[config.mk]
export PLATFORM = ihp-sg13g2
export DESIGN_NAME = dac_spi_frame_writer
export DESIGN_NICKNAME = d
export VERILOG_FILES = /design/src/rtl/dac_spi_frame_writer.sv
export SDC_FILE = /design/constraint.sdc
export NUM_CORES = 1
export LEC_CHECK = 0
export BUFFER_PORTS_ARGS = -buffer_cell sg13g2_buf_2
export CAP_MARGIN = 20
export CORE_MARGIN = 24
export CORE_UTILIZATION = 55
export DETAILED_ROUTE_END_ITERATION = 8
export PLACE_DENSITY = 0.87
export SETUP_SLACK_MARGIN = 0.1
export SLEW_MARGIN = 10
export SYNTH_ARGS = -nofsm -noshare
export SYNTH_HDL_FRONTEND = slang
export SYNTH_SLANG_ARGS = --single-unit
[constraint.sdc]
create_clock -name i_Clk -period 1.68 [get_ports i_Clk]
set_input_delay 0.252 -clock i_Clk [delete_from_list [all_inputs] [get_ports i_Clk]]
set_output_delay 0.252 -clock i_Clk [all_outputs]
set_load 0.005 [all_outputs]
[src/rtl/dac_spi_frame_writer.sv]
// dac_spi_frame_writer
//   Shifts one complete DAC word out as a single chip-select frame. Frames
//   are separated by a minimum CS_n-high gap. A word strobed in while a
//   frame is in flight is parked in a one-deep pending register. A newer
//   strobe replaces an older parked word, so the DAC always receives the
//   latest value.
//
// Ports
//   i_Clk          system clock
//   i_Rst_L        asynchronous active-low reset
//   i_Data         word to transmit
//   i_DV           single-cycle strobe qualifying i_Data
//   o_Busy         high from frame start until return to IDLE
//   o_Done         one-cycle pulse on the first GAP cycle of each frame
//   o_Overwrite    one-cycle pulse when an unsent pending word is replaced
//   o_Frame_Count  completed frames, wraps 0xFFFF -> 0
//   o_SPI_Clk      SCLK
//   o_SPI_MOSI     serial data
//   o_SPI_CS_n     active-low chip select
//
// state   | meaning
// --------+---------------------------------------------------------------
// S_IDLE  | CS_n high, waiting for i_DV
// S_SETUP | CS_n low, first bit on MOSI, SCLK parked at CPOL
// S_SHIFT | 2*DATA_WIDTH SCLK half-periods; the first edge is on entry
// S_HOLD  | CS_n low after the last edge, MOSI holds the last bit
// S_GAP   | CS_n high; the last cycle launches a pending word or goes idle

module dac_spi_frame_writer #(
  parameter int DATA_WIDTH        = 16,
  parameter int CLKS_PER_HALF_BIT = 2,
  parameter int SPI_MODE          = 0,
  parameter int MSB_FIRST         = 1,
  parameter int CS_SETUP_CLKS     = 2,
  parameter int CS_HOLD_CLKS      = 2,
  parameter int INTER_FRAME_CLKS  = 4
) (
  input  logic                  i_Clk,
  input  logic                  i_Rst_L,
  input  logic [DATA_WIDTH-1:0] i_Data,
  input  logic                  i_DV,
  output logic                  o_Busy,
  output logic                  o_Done,
  output logic                  o_Overwrite,
  output logic [15:0]           o_Frame_Count,
  output logic                  o_SPI_Clk,
  output logic                  o_SPI_MOSI,
  output logic                  o_SPI_CS_n
);

  localparam logic CPOL      = (SPI_MODE == 2) || (SPI_MODE == 3);
  localparam logic CPHA      = (SPI_MODE == 1) || (SPI_MODE == 3);
  localparam int   NUM_EDGES = 2 * DATA_WIDTH;
  localparam int   EDGE_W    = $clog2(NUM_EDGES + 1);
  localparam int   HALF_W    = $clog2(CLKS_PER_HALF_BIT + 1);
  localparam int   TMAX_SH   = (CS_SETUP_CLKS > CS_HOLD_CLKS) ? CS_SETUP_CLKS : CS_HOLD_CLKS;
  localparam int   TMAX      = (TMAX_SH > INTER_FRAME_CLKS) ? TMAX_SH : INTER_FRAME_CLKS;
  localparam int   CNT_W     = $clog2(TMAX + 1);

  generate
    if (DATA_WIDTH < 4 || DATA_WIDTH > 32 || CLKS_PER_HALF_BIT < 1 ||
        SPI_MODE < 0 || SPI_MODE > 3 || MSB_FIRST < 0 || MSB_FIRST > 1 ||
        CS_SETUP_CLKS < 1 || CS_HOLD_CLKS < 1 || INTER_FRAME_CLKS < 1) begin : g_param_check
      $error("dac_spi_frame_writer: parameter out of range");
    end
  endgenerate

  typedef enum logic [2:0] {
    S_IDLE,
    S_SETUP,
    S_SHIFT,
    S_HOLD,
    S_GAP
  } state_t;

  state_t                r_state, w_state_nx;
  logic [CNT_W-1:0]      r_cnt, w_cnt_nx;
  logic [HALF_W-1:0]     r_half, w_half_nx;
  logic [EDGE_W-1:0]     r_edges, w_edges_nx;
  logic [DATA_WIDTH-1:0] r_shift, w_shift_nx;
  logic [DATA_WIDTH-1:0] r_pend, w_pend_nx;
  logic                  r_pend_vld, w_pend_vld_nx;
  logic                  r_busy, w_busy_nx;
  logic                  r_done, w_done_nx;
  logic                  r_ovw, w_ovw_nx;
  logic                  r_sclk, w_sclk_nx;
  logic                  r_mosi, w_mosi_nx;
  logic                  r_cs_n, w_cs_n_nx;
  logic [15:0]           r_frame_count;

  logic [DATA_WIDTH-1:0] w_shift_adv;
  logic [DATA_WIDTH-1:0] w_launch_word;
  logic                  w_data_edge;

  function automatic logic first_bit(input logic [DATA_WIDTH-1:0] d);
    return (MSB_FIRST != 0) ? d[DATA_WIDTH-1] : d[0];
  endfunction

  assign w_shift_adv = (MSB_FIRST != 0) ? {r_shift[DATA_WIDTH-2:0], 1'b0}
                                        : {1'b0, r_shift[DATA_WIDTH-1:1]};

  // r_edges is the index of the edge about to be produced. Edge 0 happens on
  // SHIFT entry, and even-numbered edges are leading edges. CPHA=0 advances
  // data on trailing edges, except after the last bit. CPHA=1 advances data
  // on leading edges after the first, because bit 0 is already on MOSI from
  // CS_n fall.
  assign w_data_edge = CPHA ? (~r_edges[0] && (r_edges != '0))
                            : (r_edges[0] && (r_edges != EDGE_W'(NUM_EDGES - 1)));

  // A strobe on the last GAP cycle takes priority over the parked word.
  assign w_launch_word = i_DV ? i_Data : r_pend;

  always_ff @(posedge i_Clk or negedge i_Rst_L) begin
    if (!i_Rst_L) begin
      r_state       <= S_IDLE;
      r_cnt         <= '0;
      r_half        <= '0;
      r_edges       <= '0;
      r_shift       <= '0;
      r_pend        <= '0;
      r_pend_vld    <= 1'b0;
      r_busy        <= 1'b0;
      r_done        <= 1'b0;
      r_ovw         <= 1'b0;
      r_sclk        <= CPOL;
      r_mosi        <= 1'b0;
      r_cs_n        <= 1'b1;
      r_frame_count <= '0;
    end else begin
      r_state    <= w_state_nx;
      r_cnt      <= w_cnt_nx;
      r_half     <= w_half_nx;
      r_edges    <= w_edges_nx;
      r_shift    <= w_shift_nx;
      r_pend     <= w_pend_nx;
      r_pend_vld <= w_pend_vld_nx;
      r_busy     <= w_busy_nx;
      r_done     <= w_done_nx;
      r_ovw      <= w_ovw_nx;
      r_sclk     <= w_sclk_nx;
      r_mosi     <= w_mosi_nx;
      r_cs_n     <= w_cs_n_nx;
      if (w_done_nx) begin
        r_frame_count <= r_frame_count + 16'd1;
      end
    end
  end

  always_comb begin
    w_state_nx    = r_state;
    w_cnt_nx      = r_cnt;
    w_half_nx     = r_half;
    w_edges_nx    = r_edges;
    w_shift_nx    = r_shift;
    w_pend_nx     = r_pend;
    w_pend_vld_nx = r_pend_vld;
    w_busy_nx     = r_busy;
    w_done_nx     = 1'b0;
    w_ovw_nx      = 1'b0;
    w_sclk_nx     = r_sclk;
    w_mosi_nx     = r_mosi;
    w_cs_n_nx     = r_cs_n;

    // The frame in flight lives in r_shift; strobes outside IDLE only touch
    // the pending register.
    if (i_DV && (r_state != S_IDLE)) begin
      w_pend_nx     = i_Data;
      w_pend_vld_nx = 1'b1;
      w_ovw_nx      = r_pend_vld;
    end

    case (r_state)
      S_IDLE: begin
        if (i_DV) begin
          w_state_nx = S_SETUP;
          w_shift_nx = i_Data;
          w_mosi_nx  = first_bit(i_Data);
          w_cs_n_nx  = 1'b0;
          w_busy_nx  = 1'b1;
          w_sclk_nx  = CPOL;
          w_cnt_nx   = CNT_W'(CS_SETUP_CLKS - 1);
        end
      end
      S_SETUP: begin
        if (r_cnt == '0) begin
          w_state_nx = S_SHIFT;
          w_sclk_nx  = ~CPOL;
          w_edges_nx = EDGE_W'(1);
          w_half_nx  = HALF_W'(CLKS_PER_HALF_BIT - 1);
        end else begin
          w_cnt_nx = r_cnt - CNT_W'(1);
        end
      end
      S_SHIFT: begin
        if (r_half == '0) begin
          if (r_edges == EDGE_W'(NUM_EDGES)) begin
            w_state_nx = S_HOLD;
            w_cnt_nx   = CNT_W'(CS_HOLD_CLKS - 1);
          end else begin
            w_sclk_nx  = ~r_sclk;
            w_edges_nx = r_edges + EDGE_W'(1);
            w_half_nx  = HALF_W'(CLKS_PER_HALF_BIT - 1);
            if (w_data_edge) begin
              w_shift_nx = w_shift_adv;
              w_mosi_nx  = first_bit(w_shift_adv);
            end
          end
        end else begin
          w_half_nx = r_half - HALF_W'(1);
        end
      end
      S_HOLD: begin
        if (r_cnt == '0) begin
          w_state_nx = S_GAP;
          w_cs_n_nx  = 1'b1;
          w_done_nx  = 1'b1;
          w_mosi_nx  = 1'b0;
          w_cnt_nx   = CNT_W'(INTER_FRAME_CLKS - 1);
        end else begin
          w_cnt_nx = r_cnt - CNT_W'(1);
        end
      end
      S_GAP: begin
        if (r_cnt == '0) begin
          if (i_DV || r_pend_vld) begin
            w_state_nx    = S_SETUP;
            w_shift_nx    = w_launch_word;
            w_mosi_nx     = first_bit(w_launch_word);
            w_cs_n_nx     = 1'b0;
            w_cnt_nx      = CNT_W'(CS_SETUP_CLKS - 1);
            w_pend_vld_nx = 1'b0;
            w_ovw_nx      = i_DV && r_pend_vld;
          end else begin
            w_state_nx = S_IDLE;
            w_busy_nx  = 1'b0;
          end
        end else begin
          w_cnt_nx = r_cnt - CNT_W'(1);
        end
      end
      default: begin
        w_state_nx = S_IDLE;
      end
    endcase
  end

  assign o_Busy        = r_busy;
  assign o_Done        = r_done;
  assign o_Overwrite   = r_ovw;
  assign o_Frame_Count = r_frame_count;
  assign o_SPI_Clk     = r_sclk;
  assign o_SPI_MOSI    = r_mosi;
  assign o_SPI_CS_n    = r_cs_n;

endmodule
==> results.ini, run 1 <==
[status]
outcome = complete, but fails checks
failed_checks = max-fanout violations

[sta]
final.setup.tns_ns = 0
drv_fanout = 1
worst_slew_pin_slew_ns = 0.324
slew_violations = 0
finalCritPeriodShare_pct = 87.1
clock.fmax_mhz = 684
final-setup-viol-count = 0
final.min_clock_period_ns = 1.46
whs_ns = 0.117
relSlewSlack_pct = 87.1
rsz0062_at_grt = no
finalHoldViolCount = 0
worst_clock_skew_ns = 0.00753

[layout]
antenna_cells = 0
areaGrowthSynthToFinish_pct = 12.6
drive_gt1_share_pct = 17.3
layout.nets = 436
design_area_um2 = 6990
fin_cells = 427
fillerInstances = 531

[critical_path]
critical_path_class = flop to flop
crit_slowest_cell = dfrbpq_1
cp_top_family = buffers and inverters
worstPathRequired_ns = 1.89
start_kind = flop
cp-end-kind = flop
crit_chain = buf_2 -> or2_1 -> a21oi_2 -> a21oi_1 -> nand3_1 -> buf_1 -> mux2_1
crit_fanout = 8
slowest_delay_ns = 0.26
cp.arrival_ns = 1.68
cp.buffers_inverters = 2

[floorplanning]
die_area_um2 = 23800
die_y_um = 154
design.core.area_um2 = 10800
std_cell_rows = 27
tap_cells = 0
fp.dieW_um = 154
initial_core_util_pct = 57.4
ios = 41

[detailed_routing]
wl_per_cell_um = 25.6
vias_per_cell = 6.51
wl_metal4_um = 425
drt_iter0_markers = 312
detail_route.first_pass.iterations = 4
top_layer_used = Metal4
ant_nets = 0
drt-metal2-wl_mm = 5.82
dr_wl_metal3_mm = 4.70
drt-total-wl_mm = 11.0
vias = 2778
drc = 0

[logic_synthesis]
syn_area_um2 = 6210
netlist_instances = 344
synth_area_leader_cell = dfrbpq_1
synth_seq_cells = 68
synth_warnings = 1
ys_types = 34
synth_most_common_cell = dfrbpq_1
synth.top_cell.area_share_pct = 53.6
yosysSeqAreaShare_pct = 53.6
syn-num-nets = 363
synthTopCellsByCount = dfrbpq_1, o21ai_1, nand2_1
synthTopCellsByArea = dfrbpq_1, o21ai_1, mux2_1
synthFlopType = dfrbpq_1
synth_area_per_cell_um2 = 18.1

[cts]
cts_made_buffers = 17
cts.sinks = 68
hold_buffers = 0
cts_setup_buffers = 0
cts_tree = done
clk_latency_ns = 0.33
clock_path_buffers = 2
ctsResizeCount = 0
htree_levels = 4
cts.reportedPaths.clkPinSlew_ns = 0.03
cts_root_buffer = buf_4

[placement]
placed_area_um2 = 6530
port_buffers = 40
hpwl_mm = 8.17
gp_congestion = 0.505
dp_cells = 398

[grt]
grt_pass1_vias = 2699
grt_pass1_wl_mm = 17.2
grt_usage_pct = 6.41
grt-ovfl-total = 0
grt_max_degree = 17
antenna_found_initial = 0

[power]
p_clk_share_pct = 19.3
p_int_mw = 4.57
sw_frac_of_total_pct = 26.4
switchingPower_mw = 1.64
ir_drop_mv = 7.48
cellLeakagePower_nw = 283
combPwrFrac_pct = 27.9
power_density_nw_per_um2 = 887
p_seq_share_pct = 52.9

[run]
cap_violations = 0

[min_path]
hold_class = input pin to flop

[cell type report]
cell class	instances	area [µm²]	share of cell area (%)
multi-input combinational	234	2450	35.0
inverter	22	120	1.71
clock inverter	12	65.3	0.934
sequential	68	3330	47.7
clock buffer	17	392	5.61
timing repair buffer	74	633	9.06
[cells by family (layout without fill, tap and decap cells)]
| family | after synthesis | count (layout) | share of synthesized area (%) |
|---|---|---|---|
| xor+xnor | 16 | 16 | 3.74 |
| flops | 68 | 68 | 53.6 |
| compound gates | 94 | 94 | 14.8 |
| mux | 17 | 17 | 4.97 |
| buf+inv | 42 | 125 | 6.92 |
| simple gates | 107 | 107 | 16.0 |
[metrics by stage]
step	utilization, %	setup WS (ns)	power, mW
after global placement	60.3	0.286	4.90
after global routing	64.6	0.126	6.51
after CTS	64.6	0.225	6.20
after detailed placement	60.3	0.243	4.98
final	64.6	0.217	6.20
after floorplan	-	0.501	4.66
[sequential cells by signal, summed over array words and instances (netlist names), 2 cells and up]
name           cells
r_edges            6
r_shift           15
r_cnt              3
r_pend            16
o_Frame_Count     16
r_half             2
r_state            3
[worst paths after layout]
kind	startpoint	slack, ns	to	cells past startpoint
worst max-delay path	r_state[1]	0.22	r_shift[6]	7
worst min-delay path	i_Data[3]	0.12	r_pend[3]	3
worst max register to register	r_state[1]	0.22	r_shift[6]	7
worst min register to register	o_Frame_Count[15]	0.28	o_Frame_Count[15]	1
max in group asynchronous	i_Rst_L	1.00	o_SPI_Clk	3
min in group asynchronous	i_Rst_L	0.13	r_pend[0]	1
[power groups by stage]
stage / registers [mW] / logic, mW / clock network, mW
floorplan: 3.21 / 1.45 / 0
CTS: 3.28 / 1.71 / 1.21
finish: 3.28 / 1.73 / 1.19
detailed placement: 3.29 / 1.69 / 0
global route: 3.33 / 1.89 / 1.28
global placement: 3.28 / 1.62 / 0
[per-layer routing]
| layer | vias up | track usage, % |
|---|---|---|
| Metal4 | 0 | 0.0191 |
| Metal3 | 93 | 9.69 |
| Metal2 | 1285 | 16.7 |
| Metal1 | 1400 | - |
| Metal5 | - | 0 |
[layout by cell type, fill, tap and decap left out, types with 7 or more instances in the layout]
master,count
a21oi_1,18
a22oi_1,18
and2_1,7
buf_1,29
buf_2,44
buf_8,17
dfrbpq_1,68
inv_1,34
mux2_1,17
nand2_1,29
nand2b_1,8
nand3_1,11
nor2_1,12
nor2b_1,9
o21ai_1,51
or2_1,7
xnor2_1,12
[tightest hold or removal path, cell delays in order]
cell and delay, ns:
buf_2 0.06, inv_1 0.05, o21ai_1 0.06
(Power assumes the default switching activity.)
==> run 2, diff against run 1 <==
- CORE_ASPECT_RATIO: unset -> 0.9
==> run 2 against run 1 <==
Compared with the run above:
- the run still ends with max-fanout violations unresolved
- largest cell class unchanged
- first-iteration DRC count shrank 36%
- clock-buffer cell count unchanged
- clock power is essentially flat
- cell count down 0.70%
- worst hold slack got worse by 0.0053 ns
- register-to-register slack better by 0.07 ns
- worst setup slack better by 0.067 ns
- non-clock buffer count down 3
- maximum frequency is 4.8% higher
- final area shrank 0.54%
- core utilization fell by 1.3 points
==> results.ini, run 2 (synthesis gave the netlist of run 1 again) <==
[sta]
clock.fmax_mhz = 717
worst_clock_skew_ns = 0.00883
whs_ns = 0.112
final.setup.tns_ns = 0
rsz0062_at_grt = no
final.min_clock_period_ns = 1.40
relSlewSlack_pct = 88.0
worst_slack_ns = 0.285
worst_slew_pin_slew_ns = 0.301
finalHoldViolCount = 0
slew_violations = 0
drv_fanout = 1
final-setup-viol-count = 0
finalCritPeriodShare_pct = 83.1

[cts]
cts.reportedPaths.clkPinSlew_ns = 0.03
htree_levels = 4
ctsResizeCount = 0
cts_root_buffer = buf_4
clk_latency_ns = 0.34
hold_buffers = 0
cts_tree = done
cts_made_buffers = 17
clock_path_buffers = 2
cts_setup_buffers = 0
cts.sinks = 68

[min_path]
hp-start = i_Data[6]
hold_path_end = r_pend[6]
whs_path_depth = 3
hold_class = input pin to flop

[placement]
place_ws_ns = 0.318
port_buffers = 40
hpwl_mm = 7.84
dp_cells = 395
gp_congestion = 0.512

[critical_path]
critical_path_class = flop to flop
worst-r2r-setup-slack_ns = 0.28
cp-end-kind = flop
cp-startpoint = r_state[1]
r2r-end = r_shift[6]
crit_fanout = 8
cp.arrival_ns = 1.61
worstPathRequired_ns = 1.89
r2r_cells = 7
reg2reg_from = r_state[1]
start_kind = flop

[detailed_routing]
ant_nets = 0
drt-total-wl_mm = 10.4
drt-metal2-wl_mm = 5.54
top_layer_used = Metal5
wl_per_cell_um = 24.5
dr_wl_metal3_mm = 4.53
detail_route.first_pass.iterations = 4
drc = 0
vias = 2652
drt_iter0_markers = 200
wl_metal4_um = 321
vias_per_cell = 6.25

[floorplanning]
initial_core_util_pct = 56.5
design.core.area_um2 = 11000
fp.dieW_um = 160
std_cell_rows = 26
ios = 41
tap_cells = 0
die_area_um2 = 23800
die_y_um = 149

[grt]
grt-ovfl-total = 0
grt_pass1_vias = 2757
antenna_found_initial = 0
grt_max_degree = 17
grt_usage_pct = 6.22
grt_pass1_wl_mm = 16.8

[power]
p_seq_share_pct = 53.5
power_density_nw_per_um2 = 881
switchingPower_mw = 1.58
sw_frac_of_total_pct = 25.8
finalPower_mw = 6.12
ir_drop_mv = 8.70
combPwrFrac_pct = 27.1
p_clk_share_pct = 19.4
p_int_mw = 4.54
cellLeakagePower_nw = 293

[layout]
areaGrowthSynthToFinish_pct = 11.9
fin_cells = 424
layout.nets = 433
final_cell_mix = dfrbpq_1, o21ai_1, buf_2
antenna_cells = 0
drive_gt1_share_pct = 17.0
mostFrequentLayoutCell = dfrbpq_1

[status]
outcome = complete, but fails checks
failed_checks = max-fanout violations

[run]
cap_violations = 0

-- run 2: cell count changes in the layout (fill, tap and decap cells not counted), sizes merged --
cell | before | now
buf | 91 | 88
-- run 2: final cells by class --
class | count | area [µm²]
clock inverters | 12 | 65.3
clock buffers | 17 | 392
repair buffers | 71 | 595
inverters | 22 | 120
fillers | 565 | 4040
multi-input cells | 234 | 2450
flip-flops and latches | 68 | 3330
-- run 2: worst max-delay path by stage --
stage	to	slack, ns
floorplan	o_Frame_Count[15]	0.50
global placement	o_Frame_Count[15]	0.35
detailed placement	r_shift[2]	0.32
CTS	r_shift[2]	0.32
global route	r_shift[2]	0.20
finish	r_shift[6]	0.28
-- run 2: critical path: stages, from the launching register on --
cell and delay [ns]:
dfrbpq_1 0.25, buf_2 0.15, o21ai_1 0.07, a21oi_2 0.14, a21oi_1 0.10, nand3_1 0.17
buf_1 0.23, mux2_1 0.18
-- run 2: power by group through the flow --
stage	Sequential (mW)	Clock, mW	Combinational (mW)
finish	3.28	1.19	1.66
global route	3.34	1.29	1.84
CTS	3.28	1.21	1.65
detailed placement	3.30	0	1.64
global placement	3.28	0	1.58
floorplan	3.21	0	1.45
-- run 2: per-stage QoR --
step	utilization [%]	area [µm²]
after floorplan	-	6210
after global placement	59.1	6500
after detailed placement	59.1	6500
after CTS	63.3	6950
after global routing	63.3	6950
final	63.3	6950
-- run 2: layer usage --
layer	vias up	track usage [%]
Metal1	1399	-
Metal4	2	0
Metal3	57	9.54
Metal5	-	0
Metal2	1194	16.2
==> run 3, diff against run 2 <==
- clock period: 1.68 -> 1.3 ns (I/O delays scaled with it)
==> run 3 against run 2 <==
Compared with the run above:
- the flow still finishes with violations (max-fanout violations)
- sequential share of layout area decreased by 1.4 points
- critical path depth unchanged
- wire length increased by 8.0%
- critical endpoint unchanged
- first-iteration DRC count increased by 1.5%
- largest power group unchanged
- worst setup slack got worse by 0.16 ns
- global-route usage increased by 0.10 points
- final area increased by 3.3%
- clock power increased by 29%
- sequential power increased by 30%
- core utilization increased by 2.1 points
- cell count increased by 5.2%
==> results.ini, run 3 (synthesis gave the netlist of run 1 again) <==
[cts]
cts_made_buffers = 17
htree_levels = 4
clock_path_buffers = 2
cts_root_buffer = buf_4
hold_buffers = 0
cts.sinks = 68
clk_latency_ns = 0.33
cts.reportedPaths.clkPinSlew_ns = 0.03
cts_tree = done

[floorplanning]
std_cell_rows = 26
tap_cells = 0
die_y_um = 149
fp.dieW_um = 160
initial_core_util_pct = 56.5
ios = 41
die_area_um2 = 23800
design.core.area_um2 = 11000

[layout]
areaGrowthSynthToFinish_pct = 15.7
antenna_cells = 0
layout.nets = 455
final_cell_mix = dfrbpq_1, buf_2, o21ai_1
drive_gt1_share_pct = 22.4
mostFrequentLayoutCell = dfrbpq_1
fin_util_pct = 65.4

[grt]
grt-ovfl-total = 0
grt_pass1_vias = 2747
grt_usage_pct = 6.32
grt_max_degree = 17
antenna_found_initial = 0
grt_pass1_wl_mm = 17.3

[detailed_routing]
dr_wl_metal3_mm = 4.85
drc = 0
vias_per_cell = 6.34
ant_nets = 0
wl_per_cell_um = 25.2
drt-total-wl_mm = 11.2
drt_iter0_markers = 203
vias = 2829
detail_route.first_pass.iterations = 4
drt-metal2-wl_mm = 5.77
top_layer_used = Metal4
wl_metal4_um = 600

[critical_path]
start_kind = flop
cp.arrival_ns = 1.38
crit_fanout = 7
worstPathRequired_ns = 1.51
cp-end-kind = flop
critical_path_class = flop to flop

[run]
cap_violations = 0

[min_path]
hold_class = input pin to flop

[status]
failed_checks = max-fanout violations
outcome = complete, but fails checks

[sta]
slew_violations = 0
final.setup.tns_ns = 0
final-setup-viol-count = 0
relSlewSlack_pct = 92.5
finalCritPeriodShare_pct = 90.3
final.min_clock_period_ns = 1.17
clock.fmax_mhz = 852
drv_fanout = 1
worst_clock_skew_ns = 0.00238
rsz0062_at_grt = yes
whs_ns = 0.0630
worst_slew_pin_slew_ns = 0.187
finalHoldViolCount = 0

[power]
ir_drop_mv = 13.7
cellLeakagePower_nw = 287
power_density_nw_per_um2 = 1140

[placement]
port_buffers = 40
hpwl_mm = 8.36
gp_congestion = 0.517

run 3: where the power goes:
part / switching, mW / internal [mW]
clock: 0.575 / 0.953
sequential: 0.351 / 3.90
combinational: 1.19 / 1.19
run 3: timing repair:
| action | in CTS | in global routing |
|---|---|---|
| setup buffers | 4 | 10 |
| setup endpoints to repair | 14 | 37 |
| gates resized for setup | 4 | 15 |
| pin swaps | 3 | 8 |
run 3: final timing paths:
path	endpoint	cells past startpoint	slack (ns)	startpoint
max in group asynchronous	o_Frame_Count[10]	3	0.80	i_Rst_L
min	r_pend[7]	3	0.06	i_Data[7]
min in group asynchronous	r_pend[15]	1	0.10	i_Rst_L
max reg2reg	r_shift[6]	7	0.13	r_state[1]
min reg2reg	o_Frame_Count[15]	1	0.28	o_Frame_Count[15]
max	r_shift[6]	7	0.13	r_state[1]
run 3: worst max-delay path, cell delays in order, from the launching register on:
cell and delay (ns):
dfrbpq_2 0.22, nor2_2 0.12, and2_2 0.15, buf_1 0.11, buf_2 0.13, a22oi_1 0.09, o21ai_1 0.08, mux2_1 0.14
run 3: layer usage:
| metal | GRT usage [%] | vias to the layer above |
|---|---|---|
| Metal1 | - | 1436 |
| Metal2 | 16.3 | 1265 |
| Metal3 | 9.80 | 128 |
| Metal4 | 0 | 0 |
| Metal5 | 0 | - |
run 3: final cells by class:
type | count | area [µm²]
clock buffers | 17 | 392
flip-flops and latches | 68 | 3340
inverters | 22 | 120
fillers | 516 | 3810
repair buffers | 93 | 806
clock inverters | 12 | 65.3
multi-input cells | 234 | 2460
run 3: metrics by stage:
stage	power (mW)	cell area (µm²)	cells	worst slack (ns)
after floorplan	6.03	6210	344	0.121
after global placement	6.35	6570	403	0.101
after detailed placement	6.48	6570	403	0.0757
after CTS	8.07	7070	436	0.0974
after global routing	8.60	7190	446	0.0346
final	8.16	7190	446	0.126
